===== src/rtl/timer_pkg.sv =====
// Shared types and constants for the BCD countdown timer and its digit cells.
package timer_pkg;

  localparam int DIGIT_W = 4;
  localparam logic [DIGIT_W-1:0] BCD_MAX = 4'd9;

  typedef enum logic [1:0] {
    IDLE  = 2'd0,
    RUN   = 2'd1,
    PAUSE = 2'd2,
    DONE  = 2'd3
  } state_t;

  // One BCD digit step down; zero reloads to the digit's wrap value.
  function automatic logic [DIGIT_W-1:0] bcd_dec(input logic [DIGIT_W-1:0] d,
                                                 input logic [DIGIT_W-1:0] wrap);
    return (d == '0) ? wrap : d - 4'd1;
  endfunction

endpackage


===== src/rtl/bcd_digit_down.sv =====
// One BCD down-counting digit with shift-load, clear and borrow-out.
module bcd_digit_down
  import timer_pkg::*;
#(
  parameter logic [DIGIT_W-1:0] WRAP = BCD_MAX
) (
  input  logic               clk,
  input  logic               rst,
  input  logic               shift,
  input  logic [DIGIT_W-1:0] shift_in,
  input  logic               dec,
  input  logic               clr,
  output logic [DIGIT_W-1:0] digit,
  output logic               borrow_out,
  output logic               is_zero
);

  logic [DIGIT_W-1:0] digit_q;
  logic [DIGIT_W-1:0] digit_d;

  always_comb begin
    digit_d = digit_q;
    if (clr) begin
      digit_d = '0;
    end else if (shift) begin
      digit_d = shift_in;
    end else if (dec) begin
      digit_d = bcd_dec(digit_q, WRAP);
    end
  end

  always_ff @(posedge clk or posedge rst) begin
    if (rst) begin
      digit_q <= '0;
    end else begin
      digit_q <= digit_d;
    end
  end

  assign digit      = digit_q;
  assign is_zero    = (digit_q == '0);
  assign borrow_out = dec & is_zero;

endmodule


===== src/rtl/bcd_countdown_timer.sv =====
// MM:SS style BCD countdown timer: keypad shift-in, start/pause/cancel FSM,
// countdown on an external 1 Hz tick with a one-cycle done pulse.
module bcd_countdown_timer
  import timer_pkg::*;
#(
  parameter int MIN_DIGITS    = 2,
  parameter int SEC_TENS_WRAP = 5
) (
  input  logic                        clock,
  input  logic                        clear,
  input  logic [DIGIT_W-1:0]          data_in,
  input  logic                        loadn,
  input  logic                        start,
  input  logic                        stop,
  input  logic                        tick,
  output logic [DIGIT_W-1:0]          sec_ones,
  output logic [DIGIT_W-1:0]          sec_tens,
  output logic [DIGIT_W*MIN_DIGITS-1:0] mins,
  output logic                        zero,
  output logic                        running,
  output logic                        done,
  output state_t                      state_dbg
);

  localparam int NDIG = MIN_DIGITS + 2;

  // Digit 0 is seconds ones, digit 1 seconds tens, digits 2.. are minutes.
  logic [NDIG-1:0][DIGIT_W-1:0] digits;
  logic [NDIG-1:0]              dig_zero;

  state_t state_q, state_d;
  logic   done_q, done_d;
  logic   clr_req, shift, tick_dec, underflow, clr_all;
  logic   key_valid, one_left;

  for (genvar i = 0; i < NDIG; i++) begin : g_dig
    localparam logic [DIGIT_W-1:0] WRAP_V = (i == 1) ? 4'(SEC_TENS_WRAP) : BCD_MAX;
    logic [DIGIT_W-1:0] sin;
    logic               din;
    logic               bo;
    if (i == 0) begin : g_lsd
      assign sin = data_in;
      assign din = tick_dec;
    end else begin : g_upper
      assign sin = digits[i-1];
      assign din = g_dig[i-1].bo;
    end
    bcd_digit_down #(.WRAP(WRAP_V)) u_digit (
      .clk       (clock),
      .rst       (clear),
      .shift     (shift),
      .shift_in  (sin),
      .dec       (din),
      .clr       (clr_all),
      .digit     (digits[i]),
      .borrow_out(bo),
      .is_zero   (dig_zero[i])
    );
  end

  // A borrow out of the top digit can only come from decrementing zero;
  // clear instead of wrapping to the maximum setting.
  assign underflow = g_dig[NDIG-1].bo;
  assign clr_all   = clr_req | underflow;

  assign zero      = &dig_zero;
  assign one_left  = (digits[0] == 4'd1) && (&dig_zero[NDIG-1:1]);
  assign key_valid = !loadn && (data_in <= BCD_MAX);

  always_comb begin
    state_d  = state_q;
    done_d   = 1'b0;
    clr_req  = 1'b0;
    shift    = 1'b0;
    tick_dec = 1'b0;
    case (state_q)
      IDLE: begin
        if (stop) begin
          clr_req = 1'b1;
        end else if (start) begin
          if (!zero) state_d = RUN;
        end else if (key_valid) begin
          shift = 1'b1;
        end
      end
      RUN: begin
        if (stop) begin
          state_d = PAUSE;
        end else if (!start && tick) begin
          tick_dec = 1'b1;
          if (one_left) begin
            state_d = DONE;
            done_d  = 1'b1;
          end
        end
      end
      PAUSE: begin
        if (stop) begin
          state_d = IDLE;
          clr_req = 1'b1;
        end else if (start) begin
          state_d = RUN;
        end
      end
      DONE: begin
        if (stop || start) begin
          state_d = IDLE;
        end else if (key_valid) begin
          shift   = 1'b1;
          state_d = IDLE;
        end
      end
      default: state_d = IDLE;
    endcase
  end

  always_ff @(posedge clock or posedge clear) begin
    if (clear) begin
      state_q <= IDLE;
      done_q  <= 1'b0;
    end else begin
      state_q <= state_d;
      done_q  <= done_d;
    end
  end

  assign sec_ones  = digits[0];
  assign sec_tens  = digits[1];
  assign mins      = digits[NDIG-1:2];
  assign running   = (state_q == RUN);
  assign done      = done_q;
  assign state_dbg = state_q;

endmodule


===== config.mk =====
export PLATFORM = ihp-sg13g2
export DESIGN_NAME = bcd_countdown_timer
export DESIGN_NICKNAME = d
export VERILOG_FILES = /design/src/rtl/timer_pkg.sv /design/src/rtl/bcd_digit_down.sv /design/src/rtl/bcd_countdown_timer.sv
export SDC_FILE = /design/constraint.sdc
export NUM_CORES = 1
export LEC_CHECK = 0
export ABC_AREA = 1
export BUFFER_PORTS_ARGS = -buffer_cell sg13g2_buf_2
export CAP_MARGIN = 20
export CORE_MARGIN = 22
export CORE_UTILIZATION = 45
export DETAILED_ROUTE_END_ITERATION = 7
export HOLD_SLACK_MARGIN = 0.15
export PLACE_DENSITY = 0.76
export SYNTH_ARGS = -nofsm -noshare
export SYNTH_HDL_FRONTEND = slang
export SYNTH_SLANG_ARGS = --single-unit

===== constraint.sdc =====
create_clock -name clock -period 2.9 [get_ports clock]
set_input_delay 0.29 -clock clock [delete_from_list [all_inputs] [get_ports clock]]
set_output_delay 0.29 -clock clock [all_outputs]
set_load 0.005 [all_outputs]

Yosys cells after proc, flatten, opt, wreduce, memory -nomap -nowiden
Index checks and enable logic that the tools add are counted.
- register bits after elaboration: 19
- bits of input ports: 10
- output and inout port bits: 21
- logic and storage cells: 87
- $add $sub $neg: 4
- $lt $le $gt $ge: 1
- equality and inequality tests: 11
- muxes and demuxes: 41
- bitwise operators: 5
- reductions and logical operators: 19
- operators with widths (operator ; number):
    4-bit two-way mux ; 16
    2-bit two-way mux ; 10
    4-bit logical NOT ; 4
    4-bit by 1-bit subtractor with 4-bit output, second input constant ; 4
    1-bit two-way mux ; 13
    3-bit nonzero test ; 4
    2-bit case mux with 4 select lines ; 1
    7-bit AND reduction ; 1
    2-bit inequality test, second input constant ; 3
    3-bit by 2-bit inequality test with 1-bit output, second input constant ; 2
    3-bit inequality test, second input constant ; 2
    1-bit bitwise AND ; 4
    2-bit == test, second input constant ; 2
    4-bit by 1-bit == test with 1-bit output, second input constant ; 1
    4-bit <= comparator, second input constant ; 1
    4-bit AND reduction ; 1
    1-bit logical AND ; 3
    3-bit AND reduction ; 1
    2-bit by 1-bit == test with 1-bit output, second input constant ; 1
    1-bit logical NOT ; 2
    2-bit logical NOT ; 1
    1-bit case mux with 2 select lines ; 1
    2-bit OR reduction ; 1
    1-bit logical OR ; 1
    1-bit OR ; 1

Logic depth before layout (Yosys ltp)
Gate-level depths: netlist of run 1.
- depth in word-level cells: 11
- mapped depth: 10
- mapped depth without buffers: 9

Cells and area by module
Synthesis of run 1 repeated with hierarchy kept, for this count alone.
- cell total of the unflattened synthesis: 214
- area, all modules: 2556.4 um^2
- by module, submodules not included (module ; instances ; cells each ; area each (um^2) ; seq. area each (um^2)):
    bcd_digit_down at g_dig[0].u_digit ... ; 3 ; 39 ; 491.7 ; 196.0
    bcd_countdown_timer ; 1 ; 55 ; 589.7 ; 147.0
    bcd_digit_down at g_dig[1].u_digit ; 1 ; 42 ; 491.7 ; 196.0

Worst setup path after synthesis of run 1
No wires, ideal clock.
- path kind: input to register
- from: in tick
- to: reg g_dig[1].u_digit.digit_q[3]
- setup time: 0.120 ns
- arrival time: 1.066 ns
- required time: 2.780 ns
- setup slack: 1.714 ns
- cell stages on the path: 9
- buffers on the path: 1
- path through: nor2b_1 > nand2_2 > nor2_2 > nand3_1 > nand2_2 > buf_8 > nor2_1 > nand2_1 > nand2_1
- longest elaborated chain between the ends: 10
- elaborated cells between the ends (all ways): 11
- those cells by class: 4 x mux; 5 x bitwise; 2 x reduce/logical
- RTL lines (what ; line ; source):
    start: declaration ; bcd_countdown_timer.sv:15 ; input logic tick,
    1-bit logical AND (*) ; bcd_countdown_timer.sv:89 ; end else if (!start && tick) begin
    1-bit two-way mux (*) ; bcd_countdown_timer.sv:89 ;
    1-bit two-way mux (*) ; bcd_countdown_timer.sv:87 ; if (stop) begin
    1-bit two-way mux (*) ; bcd_countdown_timer.sv:76 ; case (state_q)
    1-bit bitwise AND (*) ; bcd_digit_down.sv:42 ; assign borrow_out = dec & is_zero;
    1-bit bitwise AND (3 in a row) ; bcd_digit_down.sv:42 ;
    1-bit OR ; bcd_countdown_timer.sv:64 ; assign clr_all = clr_req | underflow;
    3-bit nonzero test (no line) / 4-bit two-way mux (equally long branches) ; - ;
    end signal: assignment ; bcd_digit_down.sv:36 ; digit_q <= digit_d;
    end: declaration ; bcd_digit_down.sv:18 ; logic [DIGIT_W-1:0] digit_q;
Every way passes the cells marked *; elsewhere a longest branch is shown, timed or not.
A chain may end at the register's enable or synchronous reset.

Final worst setup path of run 1
- from: reg state_q[0], in the netlist state_dbg[0]
- to: reg g_dig[2].u_digit.digit_q[1]
- longest elaborated chain between the ends: 8
- elaborated cells between the ends (all ways): 16
- those cells by class: 3 x eq/ne; 5 x mux; 5 x bitwise; 3 x reduce/logical
- RTL lines (what ; line ; source):
    start: declaration ; bcd_countdown_timer.sv:31 ; state_t state_q, state_d;
    start signal: assignment ; bcd_countdown_timer.sv:122 ; state_q <= state_d;
    2-bit by 1-bit == test with 1-bit output ; bcd_countdown_timer.sv:76 ;
    1-bit two-way mux ; bcd_countdown_timer.sv:76 ;
    1-bit bitwise AND (4 in a row) ; bcd_digit_down.sv:42 ;
    1-bit OR ; bcd_countdown_timer.sv:64 ;
    3-bit nonzero test (no line) / 4-bit two-way mux (equally long branches) ; - ;
    end signal: assignment ; bcd_digit_down.sv:36 ;
    end: declaration ; bcd_digit_down.sv:18 ;
Parallel ways exist; a longest one is shown, timed or not.

==> results of run 1 <==
[metrics by stage]
| step | cell area [sq um] | std cells | util, % | setup slack [ns] | power (mW) |
|---|---|---|---|---|---|
| floorplan | 2560 | 216 | - | 1.71 | 0.952 |
| global placement | 2850 | 251 | 52.9 | 1.45 | 1.12 |
| detailed placement | 2850 | 251 | 52.9 | 1.40 | 1.13 |
| CTS | 2920 | 257 | 54.4 | 1.46 | 1.26 |
| global route | 2920 | 257 | 54.4 | 1.25 | 1.36 |
| finish | 2920 | 257 | 54.4 | 1.46 | 1.25 |
[layout by cell type (no fill, tap or decap), drive strengths merged, types with 4 or more instances in the layout]
cell	count
a21oi	13
buf	45
dfrbpq	19
inv	21
nand2	61
nand3	27
nand4	4
nor2	33
nor2b	10
o21ai	16
[cell type report]
class	count	area, sq um
Clock inverter	1	5.44
Multi-Input combinational cell	172	1460
Timing Repair Buffer	40	345
Clock buffer	5	72.6
Inverter	20	111
Sequential cell	19	931
Fill cell	355	2450
[worst max-delay path, cell delays in order, from the launching register on]
cell	delay [ns]
dfrbpq_1	0.26
inv_2	0.06
nor3_2	0.12
nand2_2	0.14
nor2_2	0.13
nand3_1	0.20
nand2_2	0.06
buf_1	0.17
nor2_1	0.07
nand2_1	0.05
nand2_1	0.06
[metal layers]
| metal | part of all wire, % | global-route usage, % | up-vias |
|---|---|---|---|
| Metal1 | - | - | 797 |
| Metal3 | 43 | 8.20 | 18 |
| Metal5 | 0 | 0 | - |
| Metal4 | 2.4 | 0 | 0 |
| Metal2 | 55 | 13.9 | 649 |
[how the worst max path moves through the flow]
stage,slack [ns],end,depth (start not counted),from
after CTS,1.46,g_dig[0].u_digit.digit[0]$_DFFE_PP0P_,10,state_dbg[0]$_DFFE_PP0P_
final,1.46,g_dig[2].u_digit.digit[1]$_DFFE_PP0P_,10,state_dbg[0]$_DFFE_PP0P_
after floorplan,1.71,g_dig[1].u_digit.digit[3]$_DFFE_PP0P_,9,tick
after detailed placement,1.40,g_dig[2].u_digit.digit[0]$_DFFE_PP0P_,12,stop
after global placement,1.45,g_dig[2].u_digit.digit[0]$_DFFE_PP0P_,10,stop
after global routing,1.25,g_dig[1].u_digit.digit[2]$_DFFE_PP0P_,10,state_dbg[0]$_DFFE_PP0P_
[sequential cells by signal, summed over array words and instances, names as in the netlist]
register,count
g_dig.u_digit.digit,16
state_dbg,2
done,1
[cells by family (layout without fill, tap and decap cells)]
family | after synthesis | in the layout | synth area share [%]
AOI/OAI and AO/OA | 29 | 29 | 10.3
and+or+nand+nor | 140 | 140 | 45.1
xor gates and xnor gates | 3 | 3 | 1.70
DFF | 19 | 19 | 36.4
buffers and inverters | 25 | 66 | 6.46
[Yosys cell counts (2+ instances only)]
cell	number	share of area (%)
nand2_1	59	17
nand3_1	27	9.6
nor2_1	27	7.7
dfrbpq_1	19	36
inv_1	19	4.0
o21ai_1	16	5.7
a21oi_1	13	4.6
nor2b_1	10	3.5
nor2_2	6	2.6
nand4_1	4	1.7
buf_1	3	0.85
nand2_2	2	0.85
nand2b_1	2	0.71
nor3_2	2	1.3
xnor2_1	2	1.1
[power by group through the flow]
stage | Combinational, mW | Clock, mW | Sequential, mW
after floorplan | 0.379 | 0 | 0.573
after global placement | 0.525 | 0 | 0.596
after detailed placement | 0.534 | 0 | 0.596
after CTS | 0.536 | 0.130 | 0.593
after global routing | 0.610 | 0.139 | 0.606
final | 0.532 | 0.124 | 0.592
==> run summary, run 1 <==
The flow ran to the end, and the final reports show no timing, DRC or antenna violations. After floorplanning, the core was sized to cover 5380 sq um. In the synthesized netlist, the number of instances is 216.

The worst setup path is of the register to register kind. Using the TritonRoute via totals, the vias-per-cell ratio works out to 5.70. The share of the clock period used by the worst path was 49.7%; the via count of the first global-routing pass was 1426. Net switching is 35.9% of the power. The tools report the end of the worst register-to-register path as g_dig[2].u_digit.digit[1]$_DFFE_PP0P_. Across the placement rows, the number of tap cells is 0. The vertical die dimension came out at 119 microns. For hold timing, the worst endpoint is done$_DFF_PP0_.

Portion of total power attributed to combinational logic: 42.6%. Summed over all layers, the routed wires come to 5180 microns. The average wire per cell in the routed design is 20.2 microns, and the aggregate global-route resource usage is 5.35%. The tools report the root buffer cell as buf_4. Buffers inserted to repair hold after CTS numbered 0. The worst setup path is captured at a register.

The count of synthesis-stage warnings from yosys is 1. The number of antenna cells inserted was 0. Relative to the synthesized area, the layout overhead comes to 14.4%. The logs give 0 for the number of antenna violations at the first check in global routing and 19 for the total number of placement rows. The count of pins over their slew limit was 0; the starting DRC count in detailed routing was 61.

The worst-case register-to-register setup slack is 1.46 ns, and the later-pin clock latency in the skew report is 0.18 ns. Along the worst hold path, the cell count comes to 3. In the synthesized netlist the dominant register cell turns out to be dfrbpq_1. The worst setup skew after layout is 0.00307 ns, and the hold violation total from the final report is 0. For the required arrival time at the worst endpoint, the log shows 2.97 ns. The run gives 4110 microns as the HPWL after detailed placement. For the proportion of power drawn by flip-flops and latches, the log shows 47.4%. Counting every sink on the clock net gives 19.

In this run the mean area of a mapped cell was 11.8 sq um. The kind of start point of the critical path was a register. For the max-fanout violation count, the log shows 0. In this run the critical register-to-register path is launched from state_dbg[0]$_DFFE_PP0P_. The routed design could run at a clock period as short as 1.44 ns. The first detailed-routing pass ran for 4 iterations. For this design the total switching power over the nets is 0.448 mW. Buffers inserted during clock tree synthesis total 5. The path class of the tightest hold or removal check is primary input to register. In this run the remaining antenna-violating nets after routing total 0.

Of the total power, the clock network draws 10.0%. Entering global routing, the biggest net connects 9 pins. Pin placement for this block handled 31 I/O pins.

Cell internal power was estimated by the tool at 0.800 mW. The final RePlAce weighted congestion is 0.507, and the area of the die is 14200 sq um. The first global-routing pass estimated 8710 microns of wire. Detailed routing inserted a total of 1464 vias. The number of nets handed over by synthesis was 226. The tools report the final global-route overflow total as 0. In this run, post-CTS repair resized a total of 0 instances. The post-synthesis sequential area ratio is 36.4%, and the final hold slack is 0.318 ns. The logs give 0 ns for the final setup TNS and 20 for the number of different library cells in the post-synthesis netlist.

The logs give 1.51 ns for the arrival time at the worst endpoint and 268 for the final net count. Once the floorplan was initialized, standard cells occupied 47.5% of the core. Summed over all cells, the static leakage comes to 160 nW. For this block, wires on Metal2 add up to 2840 microns.

The routed design uses 126 microns of Metal4 wire. Power spread over the standard cell area amounts to 427 nW/um^2. The die width works out to 119 microns. Along the worst path, the maximum fanout reaches 8. In this run the cell area of the synthesized design comes to 2560 sq um.

CTS built an H-tree with a depth of 2. The buffers inserted during post-CTS setup optimization is 0, and the total of flip-flops plus latches after synthesis is 19. After detailed routing, the number of remaining DRC violations is 0. In this run the most critical hold path is launched from stop.

In the final layout, the share of cells above drive strength 1 is 17.9%. Headroom to the max-slew limit came out at 90.2%. The worst supply voltage drop on vdd was 0.00283 V; the post-CTS clock slew at the launch and capture registers of the worst setup and hold paths was 0.04 ns. For the worst flop-to-flop path, the logic depth is 10.

Setup repair after global routing left no endpoint under its margin. Buffers placed on the I/O ports in this run total 30. The actual transition at the worst max-transition pin was 0.246 ns. TritonCTS built the clock tree. The tool flagged a number of max-cap violations equal to 0. Setup violations remaining at the end of the flow were counted as 0.

In this run the deepest clock path goes through 2 buffers. Detailed routing placed a total of 2220 microns of wire on Metal3. Top achievable clock speed: 0.693 GHz.
Power figures use the tool's default switching activity.
==> run 2: changes to the inputs <==
==> constraint.sdc (replaced) <==
create_clock -name clock -period 1.4 [get_ports clock]
set_input_delay 0.14 -clock clock [delete_from_list [all_inputs] [get_ports clock]]
set_output_delay 0.14 -clock clock [all_outputs]
set_load 0.005 [all_outputs]
==> run 2 against run 1 <==
Die area did not move. Combinational power rose by 120%. Global-route usage rose by 0.18 points. Core utilization rose by 1.6 points. Fmax rose by 15%. Power rose by 110%. Final cell count rose by 4.3%. Worst hold slack got worse by 0.16 ns. First-iteration DRC count rose by 11%. Register-to-register slack got worse by 1.3 ns. Clock skew rose by 0.0023 ns. Clock power rose by 110%. Critical path type unchanged. Critical endpoint is now g_dig[0].u_digit.digit[1]$_DFFE_PP0P_. Largest cell class unchanged.
==> run summary, run 2 (synthesis results as in run 1) <==
The number of clock sinks was 19 (unchanged); the arrival time at the worst endpoint was 1.33 ns (was 1.51 ns). The maximum fanout encountered on the critical timing path was 8 (unchanged). The run gives 44.8% (was 47.4%) as the proportion of power drawn by flip-flops and latches. The vertical die dimension was 119 microns (unchanged); the total number of placement rows was 19 (unchanged). The final setup TNS was 0 ns (unchanged); the area occupied by registers was 931 sq um (unchanged). The flow ran to the end, and the final reports show no timing, DRC or antenna violations. Switching power summed over all nets: 0.949 mW (was 0.448 mW). The global-route wire length before repair came out at 8790 microns (was 8710 microns). The kind of start point of the critical path was a register (unchanged). Flip-flop count of the largest register after layout: 16 (unchanged). The buffers inserted during post-CTS setup optimization is 0 (unchanged). Count of pins over their slew limit: 0 (unchanged). The total detailed-routing wirelength was 5340 microns (was 5180 microns); the die width was 119 microns (unchanged). The count of pins on the block boundary was 31 (unchanged). The later-pin clock latency in the skew report is 0.19 ns (was 0.18 ns), and the remaining antenna violation count after routing is 0 (unchanged).

The final RePlAce weighted congestion is 0.496 (was 0.507), and the number of antenna cells inserted is 0 (unchanged). The required arrival time at the worst endpoint came out at 1.47 ns (was 2.97 ns). The average wire per cell in the routed design is 19.9 microns (was 20.2 microns), and the starting DRC count in detailed routing is 68 (was 61). The worst setup skew after layout was 0.00540 ns (was 0.00307 ns). The aggregate global-route resource usage is 5.53% (was 5.35%), and the portion of total power attributed to combinational logic is 45.3% (was 42.6%). The final cell count without fillers is 268 (was 257).

The share of the clock period used by the worst path works out to 89.9% (was 49.7%). The tools report the relative slew slack as 90.1% (was 90.2%). The effective utilization at floorplan was 47.5% (unchanged); the worst supply voltage drop on vdd was 0.00759 V (was 0.00283 V). The total power consumption of the routed design was 2.64 mW (was 1.25 mW). The count of final setup violators was 0 (unchanged); the area of the die was 14200 sq um (unchanged). The tools report the HPWL after detailed placement as 4310 microns (was 4110 microns). The part of the power in the clock network is 10.0% (about the same), and the via count of the first global-routing pass is 1484 (was 1426).

The detailed-routing iteration count for the pre-antenna-repair pass was 5 (was 4); the number of violations of the max-capacitance limit was 0 (unchanged). The count of H-tree levels built during CTS came out at 2 (unchanged). The tools report the placeable core region as 5380 sq um (unchanged). Leading cell types in the layout, fill and taps excluded: nand2_1, buf_2, nor2_1, nand3_1 (was nand2_1, buf_2, nor2_1, nand3_1, inv_1). The max-fanout violation count was 0 (unchanged).

The total instance count after detailed placement came out at 262 (was 251). The actual transition at the worst max-transition pin is 0.248 ns (was 0.246 ns), and the final net count is 279 (was 268). For the tap cell count, the log shows 0 (unchanged). The switching portion of total power came out at 36.0% (was 35.9%). The hold violation total from the final report was 0 (unchanged).

The root buffer cell is buf_4 (unchanged). The area of combinational cells with multiple inputs was 1460 sq um (about the same); the DRC violation count after routing was 0 (unchanged). Setup repair after global routing left no endpoint under its margin. The internal power component was 1.69 mW (was 0.800 mW); the number of I/O port buffers was 30 (unchanged). The most common library cell in the layout ignoring fill and taps is nand2_1 (unchanged). The per-cell via count in the routed design is 5.50 (was 5.70). The share of cells above drive strength 1 was 17.9% (about the same). Type of the setup path with the least slack: register to register (unchanged). TritonCTS built the clock tree. Number of antenna violations at the first check in global routing: 0 (unchanged). The tools report the endpoint kind of the worst setup timing path as a register (unchanged). The power per cell area was 876 nW/um^2 (was 427 nW/um^2). The worst setup slack after placement was 0.132 ns (was 1.40 ns); the largest net degree at the start of global routing was 9 (unchanged).

The logs give 0.141 ns (was 1.46 ns) for the post-layout worst setup margin and 156 nW (was 160 nW) for the cell leakage power. The class of the worst hold path was primary input to register (unchanged). The time the worst path needs with I/O delays and setup is 1.26 ns (was 1.44 ns), and the post-CTS clock slew at the launch and capture registers of the worst setup and hold paths is 0.04 ns (about the same).

The logs give 56.0% (was 54.4%) for the share of the core filled with cells in the final layout and 1473 (was 1464) for the count of vias placed by the detailed router. The number of CTS-inserted buffers came out at 5 (unchanged). The tools report the filler cell count in the final layout as 343 (was 355). Maximum clock insertion buffer count: 2 (unchanged). The top achievable clock speed was 0.794 GHz (was 0.693 GHz); the area growth from synthesis to layout was 17.7% (was 14.4%).

Final global-route overflow total: 0 (unchanged).
## run 2: cell types whose count changed in the layout (fill, tap and decap cells not counted)
cell,previous run,this run
buf_1,10,20
buf_2,30,31
nand2_1,59,58
nand2_2,2,3
## run 2: critical path, cell delays in order, from the launching register on
cell,delay [ns]
dfrbpq_1,0.23
nor2_2,0.13
nand3_1,0.15
nor2_2,0.11
nand2_1,0.09
nor2b_1,0.11
nor3_2,0.06
buf_1,0.15
nand3_1,0.06
nand2_1,0.05
## run 2: metrics by stage
stage                     instance area [sq um]  hold slack, ns
after floorplan                            2560           0.270
after global placement                     2930           0.309
after detailed placement                   2930           0.313
after CTS                                  3010           0.154
after global routing                       3010           0.154
final                                      3010           0.160
## run 2: cell type report
class	count	area share [%]
Clock buffer	5	2.41
Inverter	20	3.68
Clock inverter	1	0.181
Multi-Input combinational cell	172	48.6
Timing Repair Buffer	51	14.2
Sequential cell	19	30.9
## run 2: path summary, 6_finish.rpt
kind	depth (start not counted)	start	to	slack [ns]
max in group asynchronous	3	clear	g_dig[1].u_digit.digit[2]$_DFFE_PP0P_	0.86
max	9	g_dig[3].u_digit.digit[0]$_DFFE_PP0P_	g_dig[0].u_digit.digit[1]$_DFFE_PP0P_	0.14
max reg2reg	9	g_dig[3].u_digit.digit[0]$_DFFE_PP0P_	g_dig[0].u_digit.digit[1]$_DFFE_PP0P_	0.14
min	3	stop	done$_DFF_PP0_	0.16
min reg2reg	2	g_dig[3].u_digit.digit[2]$_DFFE_PP0P_	g_dig[3].u_digit.digit[2]$_DFFE_PP0P_	0.32
min in group asynchronous	2	clear	g_dig[3].u_digit.digit[0]$_DFFE_PP0P_	0.22
## run 2: routing by layer
metal	GRT usage, %	wire (microns)
Metal5	0	0
Metal3	8.48	2280
Metal2	14.4	2980
Metal4	0	88
## run 2: timing repair
item | 4_1_cts | 5_1_grt
endpoints found under the setup margin | 0 | 11
resized for setup | 0 | 1
hold buffers | 0 | 0
endpoints found under the hold margin | 0 | 0
## run 2: power by group through the flow
stage / Combinational [mW] / Clock, mW / Sequential [mW]
2_1_floorplan: 0.785 / 0 / 1.19
3_3_place_gp: 1.18 / 0 / 1.19
3_5_place_dp: 1.19 / 0 / 1.19
4_1_cts: 1.20 / 0.274 / 1.18
5_1_grt: 1.36 / 0.297 / 1.20
6_report: 1.19 / 0.263 / 1.18
==> run 3: changes to the inputs <==
--- a/config.mk
+++ b/config.mk
@@ -8,11 +8,12 @@
 export ABC_AREA = 1
 export BUFFER_PORTS_ARGS = -buffer_cell sg13g2_buf_2
 export CAP_MARGIN = 20
+export CORE_ASPECT_RATIO = 0.6
 export CORE_MARGIN = 22
-export CORE_UTILIZATION = 45
+export CORE_UTILIZATION = 30
 export DETAILED_ROUTE_END_ITERATION = 7
 export HOLD_SLACK_MARGIN = 0.15
-export PLACE_DENSITY = 0.76
+export PLACE_DENSITY = 0.57
 export SYNTH_ARGS = -nofsm -noshare
 export SYNTH_HDL_FRONTEND = slang
 export SYNTH_SLANG_ARGS = --single-unit
==> run 3 against run 2 <==
Power rose by 1.7%. Design area is 1.9% higher. Non-clock buffer count grew 6. Clock skew down 0.00061 ns. Core utilization fell by 18 points. Flip-flop and latch count is the same. First-iteration DRC count shrank 31%. Die area rose by 32%. Fmax rose by 0.42%. Worst setup slack improved by 0.0052 ns. Combinational power up 6%.
==> run summary, run 3 (synthesis results as in run 1) <==
The run finished with clean final reports. The share of the clock period used by the worst path was 89.6% (was 89.9%). The top achievable clock speed is 0.798 GHz (was 0.794 GHz).

Cell family contributing the most delay on the critical path: simple AND/OR/NAND/NOR gates (unchanged). The portion of total power attributed to combinational logic was 47.1% (was 45.3%); the starting DRC count in detailed routing was 47 (was 68). The tools report the aggregate global-route resource usage as 4.38% (was 5.53%).

For the final global-route overflow total, the log shows 0 (unchanged). The delay of the slowest critical-path stage was 0.22 ns (was 0.23 ns). The proportion of power drawn by flip-flops and latches is 43.2% (was 44.8%), and the global-route track usage on Metal3 is 8.60% (was 8.48%). The number of I/O port buffers is 30 (unchanged). The area of the die came out at 18800 sq um (was 14200 sq um).

The die width was 163 microns (was 119 microns); the final setup TNS was 0 ns (unchanged). The tools report the Metal4 demand-to-capacity share in global routing as 0% (unchanged). Setup repair after global routing left no endpoint under its margin. For the cell leakage power, the log shows 317 nW (was 156 nW).

The number of buffer and inverter instances along the worst setup path is 1 (unchanged). TritonCTS built the clock tree. The critical path's slowest cell was dfrbpq_1 (unchanged). The HPWL after detailed placement is 4730 microns (was 4310 microns), and the placeable core region is 8100 sq um (was 5380 sq um). The internal power component is 1.71 mW (was 1.69 mW).

For the worst setup skew after layout, the log shows 0.00479 ns (was 0.00540 ns). For the via count of the first global-routing pass, the log shows 1560 (was 1484). Most common library cell in the layout ignoring fill and taps: nand2_1 (unchanged). The count of final setup violators was 0 (unchanged); the filler cell count in the final layout was 574 (was 343). Largest net degree at the start of global routing: 9 (unchanged). Class of the worst hold path: primary input to register (unchanged). The part of the power in the clock network is 9.7% (was 10.0%).

The flip-flop count of the largest register after layout is 16 (unchanged). Layer with the highest usage: Metal2 (unchanged). For the hold violation total from the final report, the log shows 0 (unchanged). The maximum fanout encountered on the critical timing path is 5 (was 8). Number of clock sinks: 19 (unchanged).

Type of the setup path with the least slack: register to primary output (was register to register). Number of CTS-inserted buffers: 5 (unchanged). The worst supply voltage drop on vdd is 0.0151 V (was 0.00759 V). The number of violations of the max-capacitance limit was 0 (unchanged).

The run gives 0.19 ns (about the same) as the later-pin clock latency in the skew report. Total number of placement rows: 18 (was 19). The run gives 8.88% (was 14.4%) as the global-route track usage on Metal2. Detailed-routing iteration count for the pre-antenna-repair pass: 2 (was 5).

The run gives 274 (was 268) as the final cell count without fillers. The tools report the endpoint kind of the worst setup timing path as a primary output (was a register). The global-route wire length before repair is 9390 microns (was 8790 microns). By instance count, the cell type seen most on the critical path is nor2_2. CP cell instances: nor2_2 -> nand3_1 -> nor2_2 -> nand2_1 -> nor2_1 -> buf_2 (was nor2_2 -> nand3_1 -> nor2_2 -> nand2_1 -> nor2b_1 -> nor3_2 -> buf_1 -> nand3_1 -> nand2_1). The count of H-tree levels built during CTS is 2 (unchanged), and the per-cell via count in the routed design is 5.45 (was 5.50). Root buffer cell: buf_4 (unchanged). The required arrival time at the worst endpoint came out at 1.26 ns (was 1.47 ns).

The tools report the final net count as 285 (was 279). For the remaining antenna violation count after routing, the log shows 0 (unchanged). The actual transition at the worst max-transition pin is 0.251 ns (was 0.248 ns), and the relative slew slack is 90.0% (was 90.1%). The share of cells above drive strength 1 was 19.7% (was 17.9%); the time the worst path needs with I/O delays and setup was 1.25 ns (was 1.26 ns). Number of antenna violations at the first check in global routing: 0 (unchanged). The vertical die dimension was 116 microns (was 119 microns). The max-fanout violation count is 0 (unchanged).

The arrival time at the worst endpoint came out at 1.11 ns (was 1.33 ns). The switching power summed over all nets came out at 0.969 mW (was 0.949 mW). Kind of start point of the critical path: a register (unchanged).

The share of the core filled with cells in the final layout came out at 37.9% (was 56.0%). The logs give 5810 microns (was 5340 microns) for the total detailed-routing wirelength and 0 (unchanged) for the number of antenna cells inserted. The DRC violation count after routing was 0 (unchanged). The maximum clock insertion buffer count is 2 (unchanged), and the area growth from synthesis to layout is 19.9% (was 17.7%). The tap cell count came out at 0 (unchanged).

The count of pins on the block boundary came out at 31 (unchanged). Leading cell types in the layout, fill and taps excluded: nand2_1, buf_2, nand3_1 (was nand2_1, buf_2, nor2_1, nand3_1). The effective utilization at floorplan came out at 31.6% (was 47.5%). The average wire per cell in the routed design was 21.2 microns (was 19.9 microns); the total instance count after detailed placement was 265 (was 262). The count of vias placed by the detailed router is 1493 (was 1473), and the final RePlAce weighted congestion is 0.500 (was 0.496). The power per cell area was 874 nW/um^2 (was 876 nW/um^2); the total power consumption of the routed design was 2.68 mW (was 2.64 mW). The post-CTS clock slew at the launch and capture registers of the worst setup and hold paths came out at 0.04 ns (about the same). The number of hold buffers added after cts is 0 (unchanged), and the switching portion of total power is 36.1% (was 36.0%). The count of pins over their slew limit came out at 0 (unchanged).
==> run 3: cell types whose count changed in the layout (fill, tap and decap cells not counted) <==
cell     delta
buf_2       +5
buf_1       +1
nand2_1     +1
nor2_1      -1
nor2_2      +1
nor2b_1     -1
nor2b_2     +1
nand2_2     -1
==> run 3: what timing repair did <==
item	in CTS	in global routing
resized for setup	0	3
setup buffers	0	3
setup endpoints to repair	0	16
==> run 3: stage by stage <==
step / setup slack [ns] / cell area [sq um] / hold slack [ns]
global route: 0.00258 / 3070 / 0.160
CTS: 0.0382 / 3040 / 0.151
floorplan: 0.240 / 2560 / 0.270
detailed placement: 0.0608 / 2960 / 0.304
global placement: 0.00732 / 2960 / 0.314
finish: 0.146 / 3070 / 0.163
==> run 3: cell type report <==
class	count	area (sq um)	share of cell area, %
Clock inverter	1	5.44	0.178
Timing Repair Buffer	57	479	15.6
Clock buffer	5	72.6	2.37
Multi-Input combinational cell	172	1470	47.9
Sequential cell	19	931	30.4
Inverter	20	111	3.61
==> run 3: layer usage <==
metal   part of all wire, %  wire length, microns  vias to the layer above
Metal2                   45                  2620                      651
Metal4                 0.62                    36                        0
Metal1                    -                     -                      834
Metal3                   54                  3160                        8
Metal5                    0                     0                        -
==> run 3: power by group through the flow <==
| stage | registers (mW) | clock network [mW] | logic, mW |
|---|---|---|---|
| 2_1_floorplan | 1.19 | 0 | 0.785 |
| 3_3_place_gp | 1.17 | 0 | 1.25 |
| 3_5_place_dp | 1.17 | 0 | 1.25 |
| 4_1_cts | 1.16 | 0.271 | 1.25 |
| 5_1_grt | 1.19 | 0.296 | 1.45 |
| 6_report | 1.16 | 0.261 | 1.26 |
==> run 3: path summary, 6_finish.rpt <==
check	startpoint	to	slack, ns	cells past startpoint
worst max-delay path	g_dig[3].u_digit.digit[0]$_DFFE_PP0P_	zero	0.15	6
worst min-delay path	stop	done$_DFF_PP0_	0.16	3
worst max register to register	state_dbg[0]$_DFFE_PP0P_	g_dig[1].u_digit.digit[2]$_DFFE_PP0P_	0.17	10
worst min register to register	g_dig[3].u_digit.digit[2]$_DFFE_PP0P_	g_dig[3].u_digit.digit[2]$_DFFE_PP0P_	0.31	2
max in group asynchronous	clear	g_dig[1].u_digit.digit[3]$_DFFE_PP0P_	0.79	3
min in group asynchronous	clear	g_dig[3].u_digit.digit[3]$_DFFE_PP0P_	0.28	2
==> run 3: worst reg2reg max path: cells and delay by family (launching register included) <==
family / cells / stage delay (ns)
buffers and inverters: 2 / 0.18
DFF: 1 / 0.26
and+or+nand+nor: 8 / 0.66
